$ cat src/rtl/bit_serializer_311.sv
// Parallel-to-serial feeder for the "1011" sequence detector: a small word FIFO
// feeding an MSB-first shifter, with a constant idle bit driven between words.
`timescale 1ns/1ps
module bit_serializer_311 #(
  parameter int   WIDTH    = 8,
  parameter int   DEPTH    = 4,
  parameter logic IDLE_BIT = 1'b0
) (
  input  logic                     clk_311,
  input  logic                     rst_311,
  input  logic [WIDTH-1:0]         wr_data_311,
  input  logic                     wr_valid_311,
  output logic                     wr_ready_311,
  input  logic                     flush_311,
  output logic                     ser_out_311,
  output logic                     ser_active_311,
  output logic                     last_bit_311,
  output logic [$clog2(DEPTH):0]   occupancy_311,
  output logic [15:0]              words_sent_311
);

  // state   | meaning
  // S_IDLE  | shifter empty, ser_out_311 = IDLE_BIT
  // S_SHIFT | shifter holds a word, MSB of sr_q on ser_out_311
  typedef enum logic {S_IDLE, S_SHIFT} state_t;

  localparam int AW = $clog2(DEPTH);
  localparam int CW = $clog2(WIDTH);
  localparam logic [CW-1:0] CNT_LAST = CW'(WIDTH - 1);
  localparam logic [AW:0]   OCC_FULL = (AW + 1)'(DEPTH);

  state_t            state_q, state_d;
  logic [WIDTH-1:0]  mem_q [DEPTH];
  logic [AW-1:0]     wr_ptr_q, rd_ptr_q;
  logic [AW:0]       occ_q;
  logic [WIDTH-1:0]  sr_q;
  logic [CW-1:0]     cnt_q;
  logic [15:0]       words_sent_q;
  logic              fifo_empty, cnt_last, word_done, push, pop;

  assign fifo_empty   = (occ_q == '0);
  assign cnt_last     = (cnt_q == CNT_LAST);
  assign wr_ready_311 = (occ_q != OCC_FULL);
  assign word_done    = (state_q == S_SHIFT) && cnt_last;
  assign push         = wr_valid_311 && wr_ready_311 && !flush_311;
  // Pop only sees words pushed at earlier edges: no FIFO bypass.
  assign pop          = !flush_311 && !fifo_empty && ((state_q == S_IDLE) || word_done);

  always_ff @(posedge clk_311 or posedge rst_311) begin
    if (rst_311) state_q <= S_IDLE;
    else         state_q <= state_d;
  end

  always_comb begin
    state_d = state_q;
    if (flush_311) begin
      state_d = S_IDLE;
    end else begin
      case (state_q)
        S_IDLE:  if (!fifo_empty) state_d = S_SHIFT;
        S_SHIFT: if (cnt_last && fifo_empty) state_d = S_IDLE;
        default: state_d = S_IDLE;
      endcase
    end
  end

  always_comb begin
    ser_active_311 = (state_q == S_SHIFT);
    ser_out_311    = ser_active_311 ? sr_q[WIDTH-1] : IDLE_BIT;
    last_bit_311   = ser_active_311 && cnt_last;
  end

  always_ff @(posedge clk_311) begin
    if (push) mem_q[wr_ptr_q] <= wr_data_311;
  end

  always_ff @(posedge clk_311 or posedge rst_311) begin
    if (rst_311) begin
      wr_ptr_q <= '0;
      rd_ptr_q <= '0;
      occ_q    <= '0;
    end else if (flush_311) begin
      wr_ptr_q <= '0;
      rd_ptr_q <= '0;
      occ_q    <= '0;
    end else begin
      if (push) wr_ptr_q <= wr_ptr_q + 1'b1;
      if (pop)  rd_ptr_q <= rd_ptr_q + 1'b1;
      case ({push, pop})
        2'b10:   occ_q <= occ_q + 1'b1;
        2'b01:   occ_q <= occ_q - 1'b1;
        default: occ_q <= occ_q;
      endcase
    end
  end

  always_ff @(posedge clk_311 or posedge rst_311) begin
    if (rst_311) begin
      sr_q  <= '0;
      cnt_q <= '0;
    end else if (flush_311) begin
      sr_q  <= '0;
      cnt_q <= '0;
    end else if (pop) begin
      sr_q  <= mem_q[rd_ptr_q];
      cnt_q <= '0;
    end else if (state_q == S_SHIFT) begin
      sr_q  <= sr_q << 1;
      cnt_q <= cnt_last ? '0 : cnt_q + 1'b1;
    end
  end

  // A flush on the last bit abandons the word, so it is not counted.
  always_ff @(posedge clk_311 or posedge rst_311) begin
    if (rst_311)                     words_sent_q <= '0;
    else if (word_done && !flush_311) words_sent_q <= words_sent_q + 16'd1;
  end

  assign occupancy_311  = occ_q;
  assign words_sent_311 = words_sent_q;

endmodule

$ cat config.mk
export PLATFORM = ihp-sg13g2
export DESIGN_NAME = bit_serializer_311
export DESIGN_NICKNAME = d
export VERILOG_FILES = /design/src/rtl/bit_serializer_311.sv
export SDC_FILE = /design/constraint.sdc
export NUM_CORES = 1
export LEC_CHECK = 0
export BUFFER_PORTS_ARGS = -buffer_cell sg13g2_buf_2
export CAP_MARGIN = 0
export CORE_MARGIN = 20
export CORE_UTILIZATION = 50
export CTS_CLUSTER_SIZE = 7
export DETAILED_ROUTE_END_ITERATION = 10
export PLACE_DENSITY = 0.72
export SLEW_MARGIN = 40
export SYNTH_ARGS = -nofsm -noshare
export SYNTH_HDL_FRONTEND = slang
export SYNTH_SLANG_ARGS = --single-unit
export TNS_END_PERCENT = 100
$ cat constraint.sdc
create_clock -name clk_311 -period 1.5 [get_ports clk_311]
set_input_delay 0.075 -clock clk_311 [delete_from_list [all_inputs] [get_ports clk_311]]
set_output_delay 0.075 -clock clk_311 [all_outputs]
set_load 0.01 [all_outputs]
-- Word level (Yosys, flattened, before mapping)
Memories as Yosys holds them, arrays and structs flattened.
Index checks and enable logic that the tools add are counted.
- input bits: 12
- flip-flop bits (word level): 35
- ROM bits: 0
- logic and storage cells: 54
- memories kept: 1
- latch bits: 0
- memory bits (writable): 32
- output and inout port bits: 23
- memories (memory ; words ; bits a word ; read ports ; clocked after memory_dff ; write ports ; RTL line ; source):
    mem_q ; 4 ; 8 ; 1 ; 0 ; 1 ; 33 ; logic [WIDTH-1:0] mem_q [DEPTH];
- equality and inequality tests: 4
- shifts and indexed selects: 0
- div/mod/pow operators: 0
- $mul: 0
- $lt $le $gt $ge: 0
- bitwise logic cells: 1
- add/sub/neg operators: 6
- reductions and logical operators: 15
- multiplexer cells: 20
- operators with widths (operator ; number):
    $mux 8 ; 3
    $add 16x1->16 const B ; 1
    $mux 3 ; 5
    $mux 2 ; 4
    $logic_and 1x1->1 ; 7
    $add 3x1->3 const B ; 2
    $mux 1 ; 6
    $pmux 3 s2 ; 1
    $reduce_bool 3->1 ; 2
    $add 2x1->2 const B ; 2
    $reduce_bool 2->1 ; 2
    $eq 3x3->1 const B ; 1
    $logic_not 3->1 ; 1
    $ne 3x3->1 const B ; 1
    $sub 3x1->3 const B ; 1
    $eq 2x1->1 const B ; 1
    $eq 2x2->1 const B ; 1
    $logic_not 1->1 ; 2
    $pmux 1 s2 ; 1
    $logic_or 1x1->1 ; 1
    $not 1->1 ; 1

-- Longest topological paths before layout
Gate-level depths: netlist of the first run.
- word-level depth: 7
- mapped depth: 6
- gate-level depth less buffers: 5

-- Worst setup path before layout of the first run
OpenSTA, ideal clock, no wires.
- kind: reg-to-reg
- from: reg state_q, in the netlist ser_active_311
- to: reg words_sent_q[9], in the netlist words_sent_311[9]
- period minus slack after synthesis: 1.271 ns
- setup slack: 0.229 ns
- path buffers: 1
- data required time: 1.377 ns
- arrival time: 1.148 ns
- setup time: 0.123 ns
- cell stages (with the launch flop): 6
- cells stage by stage: dfrbpq_1 -> buf_8 -> nand4_1 -> nor4_2 -> nand4_1 -> xnor2_1
- longest elaborated chain between the ends: 2
- RTL lines (what ; RTL line ; source):
    from (decl) ; 32 ; state_t state_q, state_d;
    from (signal assigned) ; 51 ; else state_q <= state_d;
    $logic_and 1x1->1 ; 44 ; assign word_done = (state_q == S_SHIFT) && cnt_last;
    $logic_and 1x1->1 ; 116 ; else if (word_done && !flush_311) words_sent_q <= words_sent_q + 16'd1;
    to (signal assigned) ; 116 ;
    to (decl) ; 38 ; logic [15:0] words_sent_q;
No other way between the ends.
A chain may end at the register's enable or synchronous reset.

-- Worst setup path in the final report of the first run
- from: in flush_311
- to: mem mem_q[3][7]
- longest elaborated chain between the ends: 4
- RTL lines (what ; RTL line ; source):
    from (decl) ; 14 ; input logic flush_311,
    $logic_not 1->1 ; 45 ; assign push = wr_valid_311 && wr_ready_311 && !flush_311;
    $logic_and 1x1->1 ; 45 ;
    $mux 1 ; 74 ; if (push) mem_q[wr_ptr_q] <= wr_data_311;
    $mux 1 (implied by the code) ; 74 ;
    to (decl) ; 33 ;
No other way between the ends.

==> flow_summary.toml, run 1 <==
[detailed_routing]
routed-wl-metal4_um = 88
final_antenna_net_count = 0
wire_per_inst_um = 23.3
drc = 0
drt_iter0_drc = 119
avgViaCountPerCell = 5.56
routed_wl_um = 8840
first_pass_iters = 4
wl_metal2_um = 4850
wl_metal3_um = 3900
dr.max_layer_used = "Metal4"
dr_total_vias = 2114

[setup_path]
cp.arrival_ps = 1550
required_ps = 1710
crit_fanout = 8
cp-end-kind = "flip-flop"
critPathKind = "input port to flip-flop"
start_kind = "input port"

[synth]
synth.ff_latch_count = 67
seq_area_frac_synth = 0.568
synth_xor_area_frac = 0.0452
ys_top_cells_by_area = "dfrbpq_1, mux2_1, mux4_1"
synth_comb_area_leader = "multiplexers"
synthMuxAreaShare = 0.178
netlist_instances = 268
yosys_warnings = 1
synth_compound_area_frac = 0.0408
synth_top_area_share = 0.568
synth.distinct_cells = 29
syn_area_um2 = 5780
synth_top_area_cell = "dfrbpq_1"
synth-simple-area-share = 0.136
synthFlopType = "dfrbpq_1"
syn_area_per_cell_um2 = 21.6

[timing]
min_period_ps = 1340
min_period_over_period = 0.896
max_slew_margin = 0.779
tightest_slew_ps = 553
skew_ps = 3.00
max_clock_freq_ghz = 0.744
fin_tns_setup_ps = 0
hold_viol = 0
setup_violations = 0
grt_setup_unrepaired = "no"
drv_fanout = 1
drv_slew = 0

[power]
ir_drop_mv = 7.36
p_per_area_nw_per_um2 = 675
p_leak_nw = 289

[final_layout]
drive_gt1_frac = 0.145
final_nets = 381
area_growth_pct = 20.7
final_cell_mix = "dfrbpq_1, mux2_1, buf_2"
num_antenna_cells = 0
final_core_util = 0.639
layout_commonest_cell = "dfrbpq_1"

[global_route]
antenna_found_initial = 0
grt_pass1_wl_um = 14300
globalRouteOverflowTotal = 0
grt_max_degree = 17
grt_pass1_vias = 2290
grt_usage = 0.0593

[min_path]
hp-class = "input port to async pin"

[die]
num_tap_cells = 0
placementRows = 27
io_pins = 35
fp.coreArea_um2 = 10900
die_w_um = 148
die_y_um = 148
dieArea_um2 = 21800
start_util = 0.529

[cts]
cts_tree = "built"
clk_path_buf_depth = 2
clk_pin_slew_worst_paths_ps = 30
clock_latency_ps = 330
cts_sinks = 67
numCtsBuffers = 17
cts_setup_buffers = 0
h-tree-depth = 4
root_buffer = "buf_4"

[job]
maxCapViolations = 0

[place]
dp.final_hpwl_um = 6490
gp_congestion = 0.480
port_buffers = 34

[outcome]
status = "complete, but fails checks"
violations = "max-fanout violations"
## cells in the mapped netlist, types with 2 or more instances
cell	count
a21o_1	3
a21oi_1	12
and2_1	5
and3_1	5
buf_1	13
dfrbpq_1	67
inv_1	11
mux2_1	40
mux4_1	8
nand2_1	10
nand2b_1	2
nand3_1	12
nand3b_1	2
nand4_1	7
nor2_1	23
nor3_1	11
nor4_1	2
nor4_2	2
o21ai_1	7
xnor2_1	17
## path summary, 6_finish.rpt
| path | depth (start not counted) | startpoint | slack [ps] | endpoint |
|---|---|---|---|---|
| max in group asynchronous | 4 | rst_311 | 1040 | sr_q[0] |
| max reg2reg | 4 | occupancy_311[1] | 170 | mem_q[3][7] |
| min in group clk_311 | 3 | flush_311 | 280 | cnt_q[2] |
| min | 2 | rst_311 | 50 | words_sent_311[14] |
| max | 6 | flush_311 | 160 | mem_q[3][7] |
| min reg2reg | 1 | words_sent_311[6] | 290 | words_sent_311[6] |
## logic make-up after synthesis
kind of cell | Yosys count
and+or+nand+nor | 85
DFF | 67
xor gates and xnor gates | 18
buffers and inverters | 25
AOI/OAI and AO/OA | 24
other | 1
muxes | 48
## what timing repair did
item	in CTS	in global routing
resized for setup	0	0
hold buffers	10	0
endpoints found under the hold margin	35	0
## layer usage
metal	vias to the layer above	global-route usage
Metal5	-	0
Metal4	0	0.000639
Metal3	22	0.0954
Metal2	901	0.147
Metal1	1191	-
## state kept, by name (all words and copies together) (netlist names)
| signal | count |
|---|---|
| mem_q | 32 |
| sr_q | 8 |
| wr_ptr_q | 2 |
| occupancy_311 | 3 |
| rd_ptr_q | 2 |
| cnt_q | 3 |
| ser_active_311 | 1 |
| words_sent_311 | 16 |
## worst max-delay path, cell delays in order
cell,delay (ps)
dlygate4sd3_1,360
buf_2,110
nand2b_1,120
a21oi_1,150
nand3_1,500
mux2_1,240
## area by class of cell
cell class | count | area (um^2)
multi-input cells | 175 | 2320
tie cells | 32 | 232
repair buffers | 65 | 628
clock inverters | 13 | 70.8
inverters | 11 | 59.9
fillers | 534 | 3940
clock buffers | 17 | 392
flip-flops and latches | 67 | 3280
## power by group
| part | total (mW) | internal (mW) | switching (mW) |
|---|---|---|---|
| clock | 1.33 | 0.828 | 0.506 |
| sequential | 2.89 | 2.79 | 0.107 |
| combinational | 0.481 | 0.297 | 0.185 |
| total | 4.71 | 3.91 | 0.798 |
## per-stage QoR
stage / total power [mW] / cells / cell area (um^2) / setup WS [ps] / hold slack [ps]
global route: 4.89 / 380 / 6980 / 77.6 / 60.1
CTS: 4.75 / 380 / 6980 / 174 / 53.2
finish: 4.71 / 380 / 6980 / 156 / 51.6
global placement: 3.37 / 340 / 6350 / 225 / 254
detailed placement: 3.39 / 340 / 6350 / 181 / 261
floorplan: 3.26 / 299 / 6010 / 229 / 199
(Power assumes the default switching activity.)
==> inputs of run 2 (changes only) <==
- CTS_BUF_LIST: unset -> sg13g2_buf_4
==> flow_summary.toml, run 2 (same netlist as run 1, synthesis figures left out) <==
[detailed_routing]
wl_metal2_um = 4900
dr_total_vias = 2122
routed-wl-metal4_um = 100
drc = 0
wl_metal3_um = 3940
drt_iter0_drc = 117
avgViaCountPerCell = 5.60
routed_wl_um = 8950
first_pass_iters = 4
final_antenna_net_count = 0
wire_per_inst_um = 23.6

[setup_path]
crit_family = "simple AND/OR/NAND/NOR gates"
slowest_stage = "nand3_1"
cp-end-kind = "flip-flop"
critPathKind = "input port to flip-flop"
crit_buf_inv = 2
path_cells = "dlygate4sd3_1 > buf_2 > nand2b_1 > a21oi_1 > nand3_1 > mux2_1"
start_kind = "input port"
crit_fanout = 8
cp.arrival_ps = 1570
slowest_delay_ps = 510
required_ps = 1660

[final_layout]
fill_cells = 547
layout_commonest_cell = "dfrbpq_1"
final_cell_mix = "dfrbpq_1, mux2_1, buf_2"
drive_gt1_frac = 0.145
largest_reg_flops = 32
final_nets = 380
fin_cells = 379
area_growth_pct = 17.9
num_antenna_cells = 0
regMostFlops = "mem_q"

[timing]
tightest_slew_ps = 562
drv_fanout = 1
skew_ps = 4.54
timing.hold.ws_ps = 38.2
min_period_ps = 1400
min_period_over_period = 0.935
fin_tns_setup_ps = 0
hold_viol = 0
grt_setup_unrepaired = "no"
drv_slew = 0
setup_violations = 0
max_slew_margin = 0.776
max_clock_freq_ghz = 0.713

[die]
io_pins = 35
fp.coreArea_um2 = 10900
die_w_um = 148
start_util = 0.529
placementRows = 27
dieArea_um2 = 21800
die_y_um = 148
num_tap_cells = 0

[place]
dp.cells = 340
port_buffers = 34
gp_congestion = 0.480
dp.final_hpwl_um = 6490

[min_path]
hp-class = "input port to flip-flop"

[outcome]
violations = "max-fanout violations"
status = "complete, but fails checks"

[cts]
numCtsBuffers = 17
clock_latency_ps = 280
root_buffer = "buf_4"
clk_path_buf_depth = 2
cts_tree = "built"
cts_sinks = 67
cts_setup_buffers = 0
clk_pin_slew_worst_paths_ps = 40
h-tree-depth = 4

[global_route]
globalRouteOverflowTotal = 0
antenna_found_initial = 0
grt_pass1_wl_um = 14400
grt_usage = 0.0603
grt_pass1_vias = 2293
grt_max_degree = 17

[power]
ir_drop_mv = 3.90
p_per_area_nw_per_um2 = 622
p_leak_nw = 293

[job]
maxCapViolations = 0
==> run 2: where the power goes <==
| part | switching (mW) | internal, mW |
|---|---|---|
| Clock | 0.433 | 0.438 |
| Sequential | 0.109 | 2.78 |
| Combinational | 0.184 | 0.295 |
| Total | 0.726 | 3.51 |
==> run 2: worst register-to-register path: cells and delay by family, from the launching register on <==
kind | cells | stage delay, ps
flops | 1 | 250
mux | 1 | 240
compound gates | 1 | 150
simple gates | 2 | 590
==> run 2: final cells by class <==
type,count,area (um^2),share of cell area
flip-flops and latches,67,3280,0.481
multi-input cells,175,2320,0.340
repair buffers,64,611,0.0897
clock buffers,17,247,0.0362
tie cells,32,232,0.0341
clock inverters,13,70.8,0.0104
inverters,11,59.9,0.00878
==> run 2: metrics by stage <==
| step | setup slack, ps | utilization | area, um^2 | total power, mW |
|---|---|---|---|---|
| 3_3_place_gp | 225 | 0.582 | 6350 | 3.37 |
| 3_5_place_dp | 181 | 0.582 | 6350 | 3.39 |
| 2_1_floorplan | 229 | - | 6010 | 3.26 |
| 4_1_cts | 137 | 0.624 | 6820 | 4.28 |
| 6_report | 98.2 | 0.624 | 6820 | 4.24 |
| 5_1_grt | 62.0 | 0.624 | 6820 | 4.42 |
==> run 2: worst paths after layout <==
path / startpoint / end / slack, ps / depth (start not counted)
setup / recovery: flush_311 / mem_q[3][7] / 100 / 6
hold / removal: wr_valid_311 / wr_ptr_q[1] / 40 / 3
setup reg to reg: occupancy_311[1] / mem_q[3][7] / 150 / 4
hold reg to reg: words_sent_311[9] / words_sent_311[9] / 300 / 1
max in group asynchronous: rst_311 / wr_ptr_q[0] / 990 / 4
min in group asynchronous: rst_311 / words_sent_311[14] / 100 / 2
==> run 2: what timing repair did <==
item	CTS	global route
resized for setup	0	0
endpoints found under the hold margin	29	0
hold buffers	9	0
==> run 2: per-layer routing <==
metal   global-route usage  vias to the layer above  part of all wire
Metal5                   0                        -                 0
Metal4            0.000639                        0             0.011
Metal3              0.0973                       26              0.44
Metal2               0.149                      906              0.55
Metal1                   -                     1190                 -
